$ cat src/rtl/gsim_mem_fetch_ctrl_if.sv
// Memory read bus and row-stream bus between the GSIM fetch controller (master)
// and its environment: matrix memory plus solver core (slave).
interface gsim_mem_fetch_ctrl_if #(
    parameter int ADDR_W = 10,
    parameter int DATA_W = 256
);
    logic              mem_rreq;
    logic [ADDR_W-1:0] mem_addr;
    logic              mem_rrdy;
    logic [DATA_W-1:0] mem_dout;
    logic              mem_dout_vld;

    logic              row_vld;
    logic              row_rdy;
    logic [DATA_W-1:0] row_data;
    logic [4:0]        row_mat;
    logic [4:0]        row_idx;
    logic              row_last;

    modport master (
        output mem_rreq, mem_addr,
        input  mem_rrdy, mem_dout, mem_dout_vld,
        output row_vld, row_data, row_mat, row_idx, row_last,
        input  row_rdy
    );

    modport slave (
        input  mem_rreq, mem_addr,
        output mem_rrdy, mem_dout, mem_dout_vld,
        input  row_vld, row_data, row_mat, row_idx, row_last,
        output row_rdy
    );
endinterface

$ cat src/rtl/gsim_mem_fetch_ctrl.sv
// Credit-limited read scheduler feeding tagged matrix words to the GSIM solver core.
// Optional GSIM_FETCH_PERF_EN adds a saturating stall counter output (stall_cnt).
module gsim_mem_fetch_ctrl #(
    parameter int MAT_WORDS  = 17,
    parameter int FIFO_DEPTH = 4,
    parameter int ADDR_W     = 10,
    parameter int DATA_W     = 256
) (
    input  logic                          clk,
    input  logic                          reset,
    input  logic                          start,
    input  logic [4:0]                    matrix_num,
    output logic                          busy,
    output logic                          done,
    output logic                          err,
    gsim_mem_fetch_ctrl_if.master         bus
`ifdef GSIM_FETCH_PERF_EN
    ,
    output logic [15:0]                   stall_cnt
`endif
);
    localparam int PW = $clog2(FIFO_DEPTH);
    localparam int CW = PW + 1;

    typedef enum logic [1:0] {S_IDLE, S_FETCH, S_DRAIN, S_DONE} state_t;

    state_t            state_reg, state_next;
    logic [ADDR_W-1:0] addr_reg, addr_next;
    logic [ADDR_W-1:0] total_reg, start_total;
    logic              rreq_reg, rreq_next;
    logic [CW-1:0]     out_reg, out_next;
    logic [CW-1:0]     cnt_reg, cnt_next;
    logic [CW:0]       credit_sum;
    logic [PW-1:0]     wr_ptr_reg, rd_ptr_reg;
    logic [4:0]        ret_mat_reg, ret_row_reg;
    logic              err_reg;

    logic              start_acc, accept, push, pop, row_vld;

    logic [DATA_W-1:0] data_mem [FIFO_DEPTH];
    logic [4:0]        mat_mem  [FIFO_DEPTH];
    logic [4:0]        row_mem  [FIFO_DEPTH];

    assign start_acc   = (state_reg == S_IDLE) && start;
    assign accept      = rreq_reg && bus.mem_rrdy;
    // Returns with nothing outstanding are stray beats: dropped and flagged.
    assign push        = bus.mem_dout_vld && (out_reg != '0);
    assign row_vld     = (cnt_reg != '0);
    assign pop         = row_vld && bus.row_rdy;
    assign start_total = ADDR_W'(32'(matrix_num) * MAT_WORDS);

    assign out_next    = out_reg + CW'(accept) - CW'(push);
    assign cnt_next    = cnt_reg + CW'(push) - CW'(pop);
    assign addr_next   = start_acc ? '0 : addr_reg + ADDR_W'(accept);
    assign credit_sum  = {1'b0, out_next} + {1'b0, cnt_next};

    always_comb begin
        state_next = state_reg;
        rreq_next  = 1'b0;
        case (state_reg)
            S_IDLE:  if (start) state_next = (matrix_num == 5'd0) ? S_DONE : S_FETCH;
            S_FETCH: if (addr_next == total_reg) state_next = S_DRAIN;
            S_DRAIN: if (out_next == '0 && cnt_next == '0) state_next = S_DONE;
            S_DONE:  state_next = S_IDLE;
            default: state_next = S_IDLE;
        endcase
        // Request is registered, so grant it from next-cycle credit state.
        if (state_next == S_FETCH && credit_sum < (CW+1)'(FIFO_DEPTH))
            rreq_next = 1'b1;
    end

    always_ff @(posedge clk or posedge reset) begin
        if (reset) begin
            state_reg   <= S_IDLE;
            addr_reg    <= '0;
            total_reg   <= '0;
            rreq_reg    <= 1'b0;
            out_reg     <= '0;
            cnt_reg     <= '0;
            wr_ptr_reg  <= '0;
            rd_ptr_reg  <= '0;
            ret_mat_reg <= '0;
            ret_row_reg <= '0;
            err_reg     <= 1'b0;
        end else begin
            state_reg <= state_next;
            addr_reg  <= addr_next;
            rreq_reg  <= rreq_next;
            out_reg   <= out_next;
            cnt_reg   <= cnt_next;
            if (start_acc) total_reg <= start_total;
            if (push) wr_ptr_reg <= wr_ptr_reg + PW'(1);
            if (pop)  rd_ptr_reg <= rd_ptr_reg + PW'(1);
            if (start_acc) begin
                ret_mat_reg <= '0;
                ret_row_reg <= '0;
            end else if (push) begin
                if (ret_row_reg == 5'(MAT_WORDS - 1)) begin
                    ret_row_reg <= '0;
                    ret_mat_reg <= ret_mat_reg + 5'd1;
                end else begin
                    ret_row_reg <= ret_row_reg + 5'd1;
                end
            end
            if (start_acc)
                err_reg <= 1'b0;
            else if (bus.mem_dout_vld && out_reg == '0)
                err_reg <= 1'b1;
        end
    end

    always_ff @(posedge clk) begin
        if (push) begin
            data_mem[wr_ptr_reg] <= bus.mem_dout;
            mat_mem[wr_ptr_reg]  <= ret_mat_reg;
            row_mem[wr_ptr_reg]  <= ret_row_reg;
        end
    end

    // Head outputs are forced to zero while empty so reset/idle values are clean.
    assign bus.row_vld  = row_vld;
    assign bus.row_data = row_vld ? data_mem[rd_ptr_reg] : '0;
    assign bus.row_mat  = row_vld ? mat_mem[rd_ptr_reg] : 5'd0;
    assign bus.row_idx  = row_vld ? row_mem[rd_ptr_reg] : 5'd0;
    assign bus.row_last = row_vld && (row_mem[rd_ptr_reg] == 5'(MAT_WORDS - 1));
    assign bus.mem_rreq = rreq_reg;
    assign bus.mem_addr = addr_reg;

    assign busy = (state_reg == S_FETCH) || (state_reg == S_DRAIN);
    assign done = (state_reg == S_DONE);
    assign err  = err_reg;

`ifdef GSIM_FETCH_PERF_EN
    logic [15:0] stall_reg;
    logic [1:0]  stall_inc;
    logic [16:0] stall_sum;

    assign stall_inc = 2'(state_reg == S_FETCH && rreq_reg && !bus.mem_rrdy)
                     + 2'(row_vld && !bus.row_rdy);
    assign stall_sum = {1'b0, stall_reg} + 17'(stall_inc);

    always_ff @(posedge clk or posedge reset) begin
        if (reset)
            stall_reg <= '0;
        else if (start_acc)
            stall_reg <= '0;
        else
            stall_reg <= stall_sum[16] ? 16'hFFFF : stall_sum[15:0];
    end

    assign stall_cnt = stall_reg;
`endif
endmodule

$ cat src/flat_wrapper.sv
// flat-port wrapper written by rule: the top's interface ports become plain ports
module gsim_mem_fetch_ctrl_flat 
#(
    parameter int MAT_WORDS  = 17,
    parameter int FIFO_DEPTH = 4,
    parameter int ADDR_W     = 10,
    parameter int DATA_W     = 256
)
  (clk, reset, start, matrix_num, busy, done, err, bus_mem_rreq, bus_mem_addr, bus_mem_rrdy, bus_mem_dout, bus_mem_dout_vld, bus_row_vld, bus_row_data, bus_row_mat, bus_row_idx, bus_row_last, bus_row_rdy);
  gsim_mem_fetch_ctrl_if #(.ADDR_W(ADDR_W), .DATA_W(DATA_W)) bus_i ();
  input  logic clk;
  input  logic reset;
  input  logic start;
  input  logic [4:0] matrix_num;
  output logic busy;
  output logic done;
  output logic err;
  output wire logic [$bits(bus_i.mem_rreq)-1:0] bus_mem_rreq;
  output wire logic [$bits(bus_i.mem_addr)-1:0] bus_mem_addr;
  input wire logic [$bits(bus_i.mem_rrdy)-1:0] bus_mem_rrdy;
  input wire logic [$bits(bus_i.mem_dout)-1:0] bus_mem_dout;
  input wire logic [$bits(bus_i.mem_dout_vld)-1:0] bus_mem_dout_vld;
  output wire logic [$bits(bus_i.row_vld)-1:0] bus_row_vld;
  output wire logic [$bits(bus_i.row_data)-1:0] bus_row_data;
  output wire logic [$bits(bus_i.row_mat)-1:0] bus_row_mat;
  output wire logic [$bits(bus_i.row_idx)-1:0] bus_row_idx;
  output wire logic [$bits(bus_i.row_last)-1:0] bus_row_last;
  input wire logic [$bits(bus_i.row_rdy)-1:0] bus_row_rdy;
  assign bus_mem_rreq = bus_i.mem_rreq;
  assign bus_mem_addr = bus_i.mem_addr;
  assign bus_i.mem_rrdy = bus_mem_rrdy;
  assign bus_i.mem_dout = bus_mem_dout;
  assign bus_i.mem_dout_vld = bus_mem_dout_vld;
  assign bus_row_vld = bus_i.row_vld;
  assign bus_row_data = bus_i.row_data;
  assign bus_row_mat = bus_i.row_mat;
  assign bus_row_idx = bus_i.row_idx;
  assign bus_row_last = bus_i.row_last;
  assign bus_i.row_rdy = bus_row_rdy;
  gsim_mem_fetch_ctrl #(.MAT_WORDS(MAT_WORDS), .FIFO_DEPTH(FIFO_DEPTH), .ADDR_W(ADDR_W), .DATA_W(DATA_W)) u_core (.clk(clk), .reset(reset), .start(start), .matrix_num(matrix_num), .busy(busy), .done(done), .err(err), .bus(bus_i));
endmodule
$ cat config.mk
export PLATFORM = asap7
export DESIGN_NAME = gsim_mem_fetch_ctrl_flat
export DESIGN_NICKNAME = d
export VERILOG_FILES = /design/src/rtl/gsim_mem_fetch_ctrl_if.sv /design/src/rtl/gsim_mem_fetch_ctrl.sv /design/src/flat_wrapper.sv
export SDC_FILE = /design/constraint.sdc
export NUM_CORES = 1
export LEC_CHECK = 0
export BUFFER_PORTS_ARGS = -buffer_cell BUFx3_ASAP7_75t_R
export CELL_PAD_IN_SITES_DETAIL_PLACEMENT = 0
export CELL_PAD_IN_SITES_GLOBAL_PLACEMENT = 1
export CORE_MARGIN = 1.5
export CORE_UTILIZATION = 25
export CORNER = WC
export DETAILED_ROUTE_END_ITERATION = 8
export GPL_ROUTABILITY_DRIVEN = 0
export PLACE_DENSITY = 0.47
export SETUP_SLACK_MARGIN = 30.0
export SYNTH_ARGS = -nofsm -noshare
export SYNTH_HDL_FRONTEND = slang
export SYNTH_SLANG_ARGS = --single-unit
$ cat constraint.sdc
# times in ps, capacitances in fF
create_clock -name clk -period 700 [get_ports clk]
set_input_delay 70 -clock clk [delete_from_list [all_inputs] [get_ports clk]]
set_output_delay 70 -clock clk [all_outputs]
set_load 5 [all_outputs]
# [Word-level counts from Yosys, hierarchy flattened]
# Memory sizes are Yosys's and may differ from the RTL's.
# Index checks and enable logic that the tools add are counted.
[word_totals] ramBits=1064 elab_cells=73 register_bits=44 mem_count=3
[op_classes] n_reduce_logical=20 n_lt_le_gt_ge=1 mul=1 eq_ne=7 addsub=10 mux=20
[memory_table] memory="u_core.data_mem" depth=4 word_bits=256 rd=1 rd_ports_with_merged_regs=0 wr=1 line_no="gsim_mem_fetch_ctrl.sv:40" rtl="logic [DATA_W-1:0] data_mem [FIFO_DEPTH];"
[memory_table] memory="u_core.mat_mem" depth=4 word_bits=5 rd=1 rd_ports_with_merged_regs=0 wr=1 line_no="gsim_mem_fetch_ctrl.sv:41" rtl="logic [4:0] mat_mem [FIFO_DEPTH];"
[memory_table] memory="u_core.row_mem" depth=4 word_bits=5 rd=1 rd_ports_with_merged_regs=0 wr=1 line_no="gsim_mem_fetch_ctrl.sv:42" rtl="logic [4:0] row_mem [FIFO_DEPTH];"
[ops] op="256-bit two-way mux" count=1
[ops] op="5-bit two-way mux" count=8
[ops] op="10-bit by 1-bit adder with 10-bit output" count=1
[ops] op="5-bit by 1-bit adder with 5-bit output (second input constant)" count=2
[ops] op="10-bit == test" count=1
[ops] op="5-bit == test (second input constant)" count=2
[ops] op="5-bit by 5-bit multiplier with 10-bit output (second input constant)" count=1
[ops] op="10-bit two-way mux" count=1
[ops] op="3-bit zero test" count=3
[ops] op="1-bit logical AND" count=8
[ops] op="2-bit two-way mux" count=4
[ops] op="2-bit one-hot mux with 4 select lines" count=1
[ops] op="3-bit by 1-bit adder with 3-bit output" count=2
[ops] op="2-bit nonzero test" count=3
[ops] op="3-bit nonzero test" count=2
[ops] op="3-bit by 1-bit subtractor with 3-bit output" count=2
[ops] op="5-bit zero test" count=1
[ops] op="1-bit two-way mux" count=5
[ops] op="2-bit by 1-bit adder with 2-bit output (second input constant)" count=2
[ops] op="3-bit by 3-bit adder with 4-bit output" count=1
[ops] op="2-bit by 1-bit == test with 1-bit output (second input constant)" count=2
[ops] op="2-bit == test (second input constant)" count=2
[ops] op="4-bit by 3-bit < comparator with 1-bit output (second input constant)" count=1
[ops] op="2-bit zero test" count=1
[ops] op="2 further kinds" count=2

# [Depth between registers and ports, before layout]
# Gate-level depths: netlist of run 1.
[logic_depth] depth_word=11 mapped_depth=11 ltp_nobuf=11

# [Least setup slack after synthesis of run 1]
# OpenSTA, ideal clock, no wires.
[synth_timing] kind="reg-to-reg" from="register u_core.cnt_reg[1]" to="register u_core.rreq_reg, in the netlist u_core.bus.mem_rreq" arrival_ps=591.2 required_time_ps=663.0 n_path_buf=1 period_less_slack_ps=628.2 path_stages_with_launch=12 path_slack_ps=71.8 setup_time_ps=37.0 cell_sequence="DFFASRHQNx1 -> NAND3x1 -> BUFx2 -> AND3x1 -> INVx1 -> FAx1 -> XNOR2x2 -> XNOR2x2 -> OR4x1 -> OA21x2 -> AO21x1 -> NOR3x1"
[synth_between] elab_chain_cells=10 word_cells_on_any_way=13 cone_classes="add/sub: 3; order compare: 1; eq/ne: 1; mux: 3; reduce/logical: 5"
[synth_rtl] element="from (decl)" line_no="gsim_mem_fetch_ctrl.sv:32" rtl="logic [CW-1:0] cnt_reg, cnt_next;"
[synth_rtl] element="from (signal assigned)" line_no="gsim_mem_fetch_ctrl.sv:90" rtl="cnt_reg <= cnt_next;"
[synth_rtl] element="branches (longest 2 deep; another with 3-bit by 1-bit adder with 3-bit output)"
[synth_rtl] element="3-bit by 1-bit subtractor with 3-bit output (*)" line_no="gsim_mem_fetch_ctrl.sv:53" rtl="assign cnt_next = cnt_reg + CW'(push) - CW'(pop);"
[synth_rtl] element="net u_core.cnt_next[2]" line_no="gsim_mem_fetch_ctrl.sv:32"
[synth_rtl] element="branches (longest 5 deep; another with 3-bit by 3-bit adder with 4-bit output)"
[synth_rtl] element="1-bit logical AND (*)" line_no="gsim_mem_fetch_ctrl.sv:68" rtl="if (state_next == S_FETCH && credit_sum < (CW+1)'(FIFO_DEPTH))"
[synth_rtl] element="1-bit two-way mux (*)" line_no="gsim_mem_fetch_ctrl.sv:68"
[synth_rtl] element="net u_core.rreq_next" line_no="gsim_mem_fetch_ctrl.sv:30" rtl="logic rreq_reg, rreq_next;"
[synth_rtl] element="to (signal assigned)" line_no="gsim_mem_fetch_ctrl.sv:88" rtl="rreq_reg <= rreq_next;"
[synth_rtl] element="to (decl)" line_no="gsim_mem_fetch_ctrl.sv:30"
# Mark *: on every way through the listed nets, which the timed path passes.
# A chain may end at the register's enable or synchronous reset.

# [Worst setup path after layout of run 1]
[layout_timing] from="register u_core.rd_ptr_reg[0]" to="output bus_row_data[131]"
[layout_between] elab_chain_cells=2
[layout_rtl] element="from (decl)" line_no="gsim_mem_fetch_ctrl.sv:34" rtl="logic [PW-1:0] wr_ptr_reg, rd_ptr_reg;"
[layout_rtl] element="from (signal assigned)" line_no="gsim_mem_fetch_ctrl.sv:93" rtl="if (pop) rd_ptr_reg <= rd_ptr_reg + PW'(1);"
[layout_rtl] element="memory read 4 x 256 bit"
[layout_rtl] element="256-bit two-way mux" line_no="gsim_mem_fetch_ctrl.sv:122" rtl="assign bus.row_data = row_vld ? data_mem[rd_ptr_reg] : '0;"
[layout_rtl] element="to (decl)" line_no="flat_wrapper.sv:24" rtl="output wire logic [$bits(bus_i.row_data)-1:0] bus_row_data;"
# No other way between the ends.

==> results of run 1 <==
## cell families after synthesis
| group | share of synthesized area |
|---|---|
| fa+ha+maj | 0.0007409 |
| compound gates | 0.2594 |
| buf+inv | 0.07995 |
| flops | 0.4490 |
| other cells | 0.00006007 |
| simple gates | 0.2061 |
| xor+xnor | 0.004686 |
## worst paths after layout
check / to / slack (ps) / depth (start not counted)
setup reg to reg: u_core.bus.mem_rreq / 77 / 12
setup / recovery: bus_row_data[131] / 41 / 6
hold / removal: u_core.data_mem[2][47] / 25 / 4
hold reg to reg: u_core.row_mem[1][2] / 76 / 1
max in group asynchronous: u_core.ret_row_reg[3] / 485 / 5
min in group asynchronous: u_core.total_reg[7] / 35 / 4
## layout make-up
type                       count  area (µm²)  share of cell area
clock buffer                 114       38.48             0.04343
tie                           44       1.925            0.002172
multi-input combinational   3644       343.3              0.3874
tap                          599       17.47             0.01971
timing repair buffer        1547       130.4              0.1472
sequential                  1108       326.9              0.3690
inverter                     565       24.83             0.02803
timing repair inverter         1     0.08748          0.00009874
clock inverter                15       2.595            0.002929
## cell usage after synthesis, types with 3 or more instances
cell type	n	share of area
DFFHQNx1	1064	0.43
AO21x1	1037	0.12
INVx1	563	0.034
NAND2x1	563	0.068
AND2x2	541	0.065
OA211x2	532	0.085
NOR2x1	520	0.062
BUFx2	454	0.045
OA21x2	305	0.043
DFFASRHQNx1	44	0.023
AND3x1	24	0.0029
AOI21x1	23	0.0037
OR3x1	16	0.0019
OAI21x1	12	0.0019
XNOR2x2	12	0.0026
OR2x2	11	0.0013
AND4x1	9	0.0013
OR4x1	7	0.00098
XOR2x2	6	0.0013
AND5x1	4	0.00064
AO22x1	4	0.00072
OR5x1	3	0.00048
## power breakdown
part           total, µW  leakage, µW  internal (µW)  switching, µW
combinational       5220         6.80           2560           2650
clock               1550        0.883            972            582
sequential          3250         3.31           2840            407
total              10000         11.0           6370           3640
## stage by stage
stage	worst slack, ps	power, µW	instance area, µm²	cells	hold WS, ps
after global placement	59.19	8314	778.7	6674	75.90
after CTS	22.72	10090	882.9	7619	0.008174
after global routing	8.126	10440	886.0	7637	8.746
after detailed placement	76.90	8313	778.7	6674	75.81
final	41.28	10020	886.0	7637	24.92
after floorplan	71.79	7140	730.0	5818	73.50
## worst max-delay path: cells and delay by family, from the launching register on
family	cells	cell delay (ps)
buffers and inverters	4	208
flip-flops	1	109
AO/OA/AOI/OAI	2	99
## cells in the final DEF (no fill, tap or decap), types with 11 or more instances in the layout
master,netlist,final
OR3x1,16,16
BUFx16f,0,16
BUFx5,0,16
OAI21x1,12,12
DFFHQNx1,1064,1064
BUFx10,0,26
AO21x1,1037,1037
BUFx24,0,71
XNOR2x2,12,12
NAND2x1,563,560
BUFx3,1,579
TIEHIx1,1,44
BUFx4f,0,15
OR2x2,11,11
NOR2x1,520,520
OA211x2,532,532
AOI21x1,23,23
INVx1,563,561
AND3x1,24,22
DFFASRHQNx1,44,44
OA21x2,305,305
BUFx2,454,888
AND2x2,541,541
BUFx6f,2,37
## routing by layer
layer / track usage / vias to the layer above / wire [µm]
M7: 0 / - / 0
M6: 0 / 0 / 0
M5: 0.01737 / 6 / 744
M4: 0.01773 / 460 / 1303
M3: 0.1530 / 1962 / 10110
M2: 0.1913 / 30140 / 9802
M1: - / 21280 / -
## repair_timing
action                                 in CTS  in global routing
pin swaps                                   3                  3
setup buffers                               6                 10
endpoints found under the hold margin    1067                  0
hold buffers                              805                  0
gates cloned                                5                  8
setup endpoints to repair                 257                161
gates resized for setup                   100                 29
==> results_dict.tcl, run 1 <==
set metrics [dict create \
    timing.fmax_mhz 1518 \
    grt_max_degree 75 \
    path_cells "BUFx10 -> BUFx10 -> BUFx10 -> OA211x2 -> OA21x2 -> BUFx3" \
    synthFlopType "DFFHQNx1" \
    drt_iter0_markers 1065 \
    cts-buffers-inserted 73 \
    first_global_vias 49450 \
    holdCritPathClass "in2reg" \
    finalMaxSlewViolations 0 \
    clockBufferDepth 3 \
    ys_ff_latch 1108 \
    fillers 13780 \
    slew_headroom 0.2248 \
    synth_cells 5775 \
    fin_nets 7253 \
    avgViaCountPerCell 7.051 \
    grt_pass1_wl_mm 31.25 \
    min-delay-start "bus_mem_dout[47]" \
    synth.distinct_cells 37 \
    finalCritPeriodShare 0.9410 \
    fin_setup_tns_ps 0 \
    power_density_mw_per_mm2 11310 \
    crit_fanout 20 \
    area_growth_pct 21.68 \
    rows 199 \
    cts.sinks 1108 \
    firstDrtPassIters 4 \
    syn-mean-instance-area_um2 0.1261 \
    dieHeight_um 56.97 \
    netlist_area_um2 728.1 \
    slowest_delay_ps 109 \
    insertedDiodeCount 0 \
    cts_root_buf "BUFx16f" \
    io_buffers 548 \
    drive_above_1_share 0.4402 \
    clk_latency_ps 137 \
    die_w_um 56.97 \
    critPathCaptureType "output pin" \
    synthArstFlopShare 0.03971 \
    crit_start "u_core.rd_ptr_reg[0]" \
    rsz0062_at_grt "true" \
    cts_tree "done" \
    final_util 0.3057 \
    fin_skew_ps 16.57 \
    coreArea_mm2 0.002899 \
    crit_slowest_cell "DFFASRHQNx1" \
    period_needed_ps 658.7 \
    drv_cap 0 \
    finalWirelength_mm 21.96 \
    ys_warn_count 1 \
    largest_registers "u_core.data_mem: 1024 flops, u_core.mat_mem: 20 flops, u_core.row_mem: 20 flops" \
    crit_top_cell "BUFx10" \
    vdd_drop_max_uv 4436 \
    drt-wirelength-per-cell_um 2.875 \
    status "complete, no violations" \
    r2r-start "u_core.cnt_reg[0]" \
    hold_violations 0 \
    largest_reg_flops 1024 \
    path_clk_slew_ps 23 \
    vias 53850 \
    dieArea_mm2 0.003245 \
    setup_viol 0 \
    ios 549 \
    critPathRequiredTime_ps 630 \
    leakage_uw 10.99 \
    crit_path_start_kind "flop" \
    tightestPinTransition_ps 248.1 \
    arrival_ps 589 \
    ys_seq_area_frac 0.4490 \
    gr-usage-all-layers 0.07784 \
    dp.final_hpwl_mm 13.91 \
    start_util 0.2512 \
    gr-total-overflow 0 \
    h-tree-depth 3 \
    regMostFlops "u_core.data_mem" \
    antenna_left 0 \
    drc 0 \
    critPathKind "reg2out" \
]
No activity file was read; power rests on OpenSTA's default activity.
==> run 2: changes to the inputs <==
--- a/config.mk
+++ b/config.mk
@@ -5,7 +5,7 @@
 export SDC_FILE = /design/constraint.sdc
 export NUM_CORES = 1
 export LEC_CHECK = 0
-export BUFFER_PORTS_ARGS = -buffer_cell BUFx3_ASAP7_75t_R
+export BUFFER_PORTS_ARGS = -buffer_cell BUFx2_ASAP7_75t_R
 export CELL_PAD_IN_SITES_DETAIL_PLACEMENT = 0
 export CELL_PAD_IN_SITES_GLOBAL_PLACEMENT = 1
 export CORE_MARGIN = 1.5
==> run 2 against run 1 <==
  * Via count fell by 0.56%
  * Register-to-register slack got worse by 17 ps
  * Clock power barely moved
  * Global-route usage fell by 0.13 points
  * Clock-buffer cell count rose by 3
  * Utilization fell by 0.39 points
  * Total power fell by 1.8%
  * Critical endpoint is now bus_row_data[177]
  * Largest power group unchanged
==> results_dict.tcl, run 2 (synthesized netlist as in run 1, its figures left out) <==
set metrics [dict create \
    p_seq_frac 0.331 \
    antenna_left 0 \
    setup_viol 0 \
    crit_path_start_kind "flop" \
    power_frac_clock 0.154 \
    final_common_cell "BUFx2" \
    critPathCaptureType "output pin" \
    power.internal_uw 6226 \
    leakage_uw 10.69 \
    vias 53550 \
    drt-wirelength-per-cell_um 2.881 \
    cts.sinks 1108 \
    critPathRequiredTime_ps 630 \
    vdd_drop_max_uv 4312 \
    finalCritPeriodShare 0.9365 \
    io_buffers 548 \
    drive_above_1_share 0.4377 \
    timing.fmax_mhz 1525 \
    arrival_ps 586 \
    multi_input_area_um2 345.2 \
    register_area_um2 326.9 \
    status "complete, no violations" \
    finalMaxSlewViolations 0 \
    gr-total-overflow 0 \
    start_util 0.2512 \
    p_comb_frac 0.515 \
    fin_setup_tns_ps 0 \
    largest_reg_flops 1024 \
    ios 549 \
    firstDrtPassIters 4 \
    layout_common_cells "BUFx2, DFFHQNx1, AO21x1, INVx1, AND2x2" \
    setup_ws_ps 44.45 \
    drt_iter0_markers 995 \
    fillers 13780 \
    regMostFlops "u_core.data_mem" \
    grt_max_degree 84 \
    fin_skew_ps 13.04 \
    total_power_uw 9847 \
    clk_latency_ps 134 \
    power_density_mw_per_mm2 11260 \
    area_growth_pct 20.13 \
    tightestPinTransition_ps 247.7 \
    dieHeight_um 56.97 \
    drv_cap 0 \
    rsz0062_at_grt "true" \
    path_clk_slew_ps 22 \
    largest_registers "u_core.data_mem: 1024 flops, u_core.mat_mem: 20 flops, u_core.row_mem: 20 flops" \
    dieArea_mm2 0.003245 \
    cts_tree "done" \
    period_needed_ps 655.5 \
    cts-buffers-inserted 72 \
    coreArea_mm2 0.002899 \
    finalWirelength_mm 21.74 \
    clockBufferDepth 3 \
    gr-usage-all-layers 0.07650 \
    avgViaCountPerCell 7.096 \
    dp_slack_ps 47.91 \
    critPathKind "reg2out" \
    crit_fanout 62 \
    h-tree-depth 3 \
    switching_power_uw 3611 \
    hold_violations 0 \
    drc 0 \
    switching_share 0.3667 \
    cts_root_buf "BUFx16f" \
    dp.final_hpwl_mm 13.20 \
    holdCritPathClass "in2reg" \
    slew_headroom 0.2259 \
    fin_nets 7162 \
    grt_pass1_wl_mm 30.69 \
    first_global_vias 48540 \
    rows 199 \
    die_w_um 56.97 \
    insertedDiodeCount 0 \
]
[run 2: cell count changes in the layout (fill, tap and decap cells not counted), sizes merged]
cell,before,now
BUF,1661,1574
CKINVDC,4,0
[run 2: cell type report]
class / instances / share of cell area
well taps: 599 / 0.01997
inverters: 565 / 0.02840
tie cells: 44 / 0.002200
clock buffers: 117 / 0.04352
multi-input cells: 3644 / 0.3946
flip-flops and latches: 1108 / 0.3738
repair buffers: 1457 / 0.1361
clock inverters: 11 / 0.001317
repair inverters: 1 / 0.0001000
[run 2: layer usage]
metal | vias up | global-route usage | wire (µm)
M7 | - | 0 | 0
M6 | 0 | 0 | 0
M4 | 431 | 0.01680 | 1217
M1 | 21100 | - | -
M5 | 0 | 0.01551 | 702
M3 | 1966 | 0.1518 | 10020
M2 | 30060 | 0.1882 | 9805
[run 2: timing repair]
action,4_1_cts,5_1_grt
endpoints found under the hold margin,1066,0
resized for setup,118,96
hold buffers,701,0
pin swaps,3,25
gates cloned,7,14
setup endpoints to repair,260,192
setup buffers,9,11
[run 2: worst paths after layout]
check	from	cells after the start	endpoint	slack, ps
worst min register to register	u_core.row_mem[1][2]	1	u_core.row_mem[1][2]	76
worst max register to register	u_core.out_reg[1]	11	u_core.bus.mem_rreq	60
worst max-delay path	u_core.rd_ptr_reg[0]	7	bus_row_data[177]	44
max in group asynchronous	reset	5	u_core.ret_row_reg[4]	485
worst min-delay path	bus_mem_dout[247]	4	u_core.data_mem[1][247]	27
min in group asynchronous	reset	4	u_core.total_reg[5]	41
[run 2: metrics by stage]
stage | area [µm²] | hold slack [ps] | cells | utilization
detailed placement | 770.7 | 76.48 | 6675 | 0.2659
global route | 874.7 | 8.324 | 7546 | 0.3018
floorplan | 730.0 | 73.50 | 5818 | -
global placement | 770.7 | 75.54 | 6675 | 0.2659
finish | 874.7 | 26.88 | 7546 | 0.3018
CTS | 866.0 | 0.0008049 | 7520 | 0.2988
[run 2: critical path, stage by stage (launching register included)]
cell         delay, ps
DFFASRHQNx1         92
BUFx2               45
BUFx10              47
BUFx12f             49
NAND2x2             42
OA211x2             46
OA21x2              34
BUFx2               42
[run 2: power groups by stage]
stage               Clock [µW]  Sequential, µW  Combinational, µW
floorplan                    0            3260               3880
global placement             0            3300               4850
detailed placement           0            3310               4850
CTS                       1550            3250               5040
global route              1600            3300               5370
finish                    1520            3260               5070
==> run 3: changes to the inputs <==
--- a/config.mk
+++ b/config.mk
@@ -8,9 +8,11 @@
 export BUFFER_PORTS_ARGS = -buffer_cell BUFx2_ASAP7_75t_R
 export CELL_PAD_IN_SITES_DETAIL_PLACEMENT = 0
 export CELL_PAD_IN_SITES_GLOBAL_PLACEMENT = 1
+export CORE_ASPECT_RATIO = 1.5
 export CORE_MARGIN = 1.5
 export CORE_UTILIZATION = 25
 export CORNER = WC
+export CTS_BUF_LIST = BUFx8_ASAP7_75t_R
 export DETAILED_ROUTE_END_ITERATION = 8
 export GPL_ROUTABILITY_DRIVEN = 0
 export PLACE_DENSITY = 0.47
==> run 3 against run 2 <==
  * Hold slack better by 1.6 ps
  * Global-route usage up 0.37 points
  * Largest power group unchanged
  * Utilization up 1.9 points
  * Sequential power about the same
==> results_dict.tcl, run 3 (synthesized netlist as in run 1, its figures left out) <==
set metrics [dict create \
    crit_start "u_core.rd_ptr_reg[0]" \
    clk_latency_ps 174 \
    finalMaxSlewViolations 0 \
    largest_reg_flops 1024 \
    drt_iter0_markers 1082 \
    leakage_uw 11.42 \
    drt-wirelength-per-cell_um 2.753 \
    arrival_ps 613 \
    drc 0 \
    largest_registers "u_core.data_mem: 1024 flops, u_core.mat_mem: 20 flops, u_core.row_mem: 20 flops" \
    crit_fanout 7 \
    cts_tree "done" \
    critPathRequiredTime_ps 630 \
    cts.sinks 1108 \
    dp_slack_ps 66.83 \
    critPathCaptureType "output pin" \
    avgViaCountPerCell 6.824 \
    ios 549 \
    dieHeight_um 69.10 \
    slew_headroom 0.2563 \
    hold-worst-slack_ps 28.50 \
    first_global_vias 53560 \
    crit_path_start_kind "flop" \
    dieArea_mm2 0.003252 \
    insertedDiodeCount 0 \
    grt_pass1_wl_mm 32.48 \
    die_w_um 47.06 \
    antenna_left 0 \
    finalWirelength_mm 22.90 \
    rsz0062_at_grt "true" \
    io_buffers 548 \
    vias 56770 \
    fin_nets 7876 \
    period_needed_ps 682.8 \
    status "complete, no violations" \
    critPathKind "reg2out" \
    total_power_uw 10120 \
    r2r-start "u_core.out_reg[2]" \
    gr-usage-all-layers 0.08020 \
    path_clk_slew_ps 23 \
    vdd_drop_max_uv 2297 \
    fin_skew_ps 12.75 \
    power_density_mw_per_mm2 10880 \
    h-tree-depth 4 \
    finalCritPeriodShare 0.9754 \
    clockBufferDepth 4 \
    layout_common_cells "BUFx2, DFFHQNx1, AO21x1, INVx1, AND2x2" \
    start_util 0.2511 \
    final_common_cell "BUFx2" \
    coreArea_mm2 0.002899 \
    drive_above_1_share 0.4885 \
    rows 244 \
    cts_root_buf "BUFx8" \
    timing.fmax_mhz 1465 \
    area_growth_pct 27.76 \
    cts-buffers-inserted 154 \
    grt_max_degree 75 \
    regMostFlops "u_core.data_mem" \
    holdCritPathClass "in2async" \
    tightestPinTransition_ps 238.0 \
    setup_viol 0 \
    setup_ws_ps 17.20 \
    drv_cap 0 \
    hold_violations 0 \
    firstDrtPassIters 4 \
    gr-total-overflow 0 \
    dp.final_hpwl_mm 14.11 \
]
[run 3: layout make-up]
type / count / area [µm²]
Clock buffer: 182 / 31.84
Clock inverter: 76 / 3.732
Fill cell: 14140 / 1969
Inverter: 565 / 24.86
Multi-Input combinational cell: 3644 / 346.7
Sequential cell: 1108 / 326.9
Tap cell: 611 / 17.82
Tie cell: 44 / 1.925
Timing Repair Buffer: 2090 / 176.5
[run 3: stage by stage]
step	TNS, ps	utilization	area (µm²)	instances
floorplan	0	-	730.0	5818
global placement	0	0.2656	770.0	6678
detailed placement	0	0.2656	770.0	6678
CTS	-1096	0.3152	913.8	8283
global route	-677.4	0.3209	930.3	8320
finish	0	0.3209	930.3	8320
[run 3: final timing paths]
kind                       slack [ps]                 endpoint  cells past startpoint
setup / recovery                   17             bus_row_last                      8
hold / removal                     28      u_core.total_reg[8]                      5
setup reg to reg                   84      u_core.bus.mem_rreq                     11
hold reg to reg                    78     u_core.row_mem[1][3]                      1
max in group asynchronous         607        u_core.cnt_reg[0]                      5
min in group clk                   31  u_core.data_mem[0][222]                      5
[run 3: layer usage]
| metal | up-vias | global-route usage | wire [µm] |
|---|---|---|---|
| M7 | - | 0 | 0 |
| M6 | 4 | 0 | 0 |
| M5 | 4 | 0.01661 | 679 |
| M4 | 469 | 0.01894 | 1433 |
| M3 | 2163 | 0.1666 | 11090 |
| M2 | 31560 | 0.1862 | 9698 |
| M1 | 22570 | - | - |
[run 3: timing repair]
item | 4_1_cts | 5_1_grt
endpoints found under the hold margin | 1074 | 0
setup buffers | 17 | 12
resized for setup | 279 | 344
setup endpoints to repair | 266 | 260
gates cloned | 15 | 25
hold buffers | 1315 | 0
pin swaps | 7 | 55
[run 3: power by group]
group	internal (µW)	total, µW	switching (µW)
logic	2820	5590	2770
registers	2840	3260	423
clock network	704	1270	563
total	6360	10100	3750
[run 3: worst max-delay path: stages (launching register included)]
cell	delay, ps
DFFASRHQNx1	105
BUFx10	56
BUFx3	38
NAND2x1	15
OA211x2	54
AO21x1	38
OR5x1	76
INVx2	22
BUFx6f	32
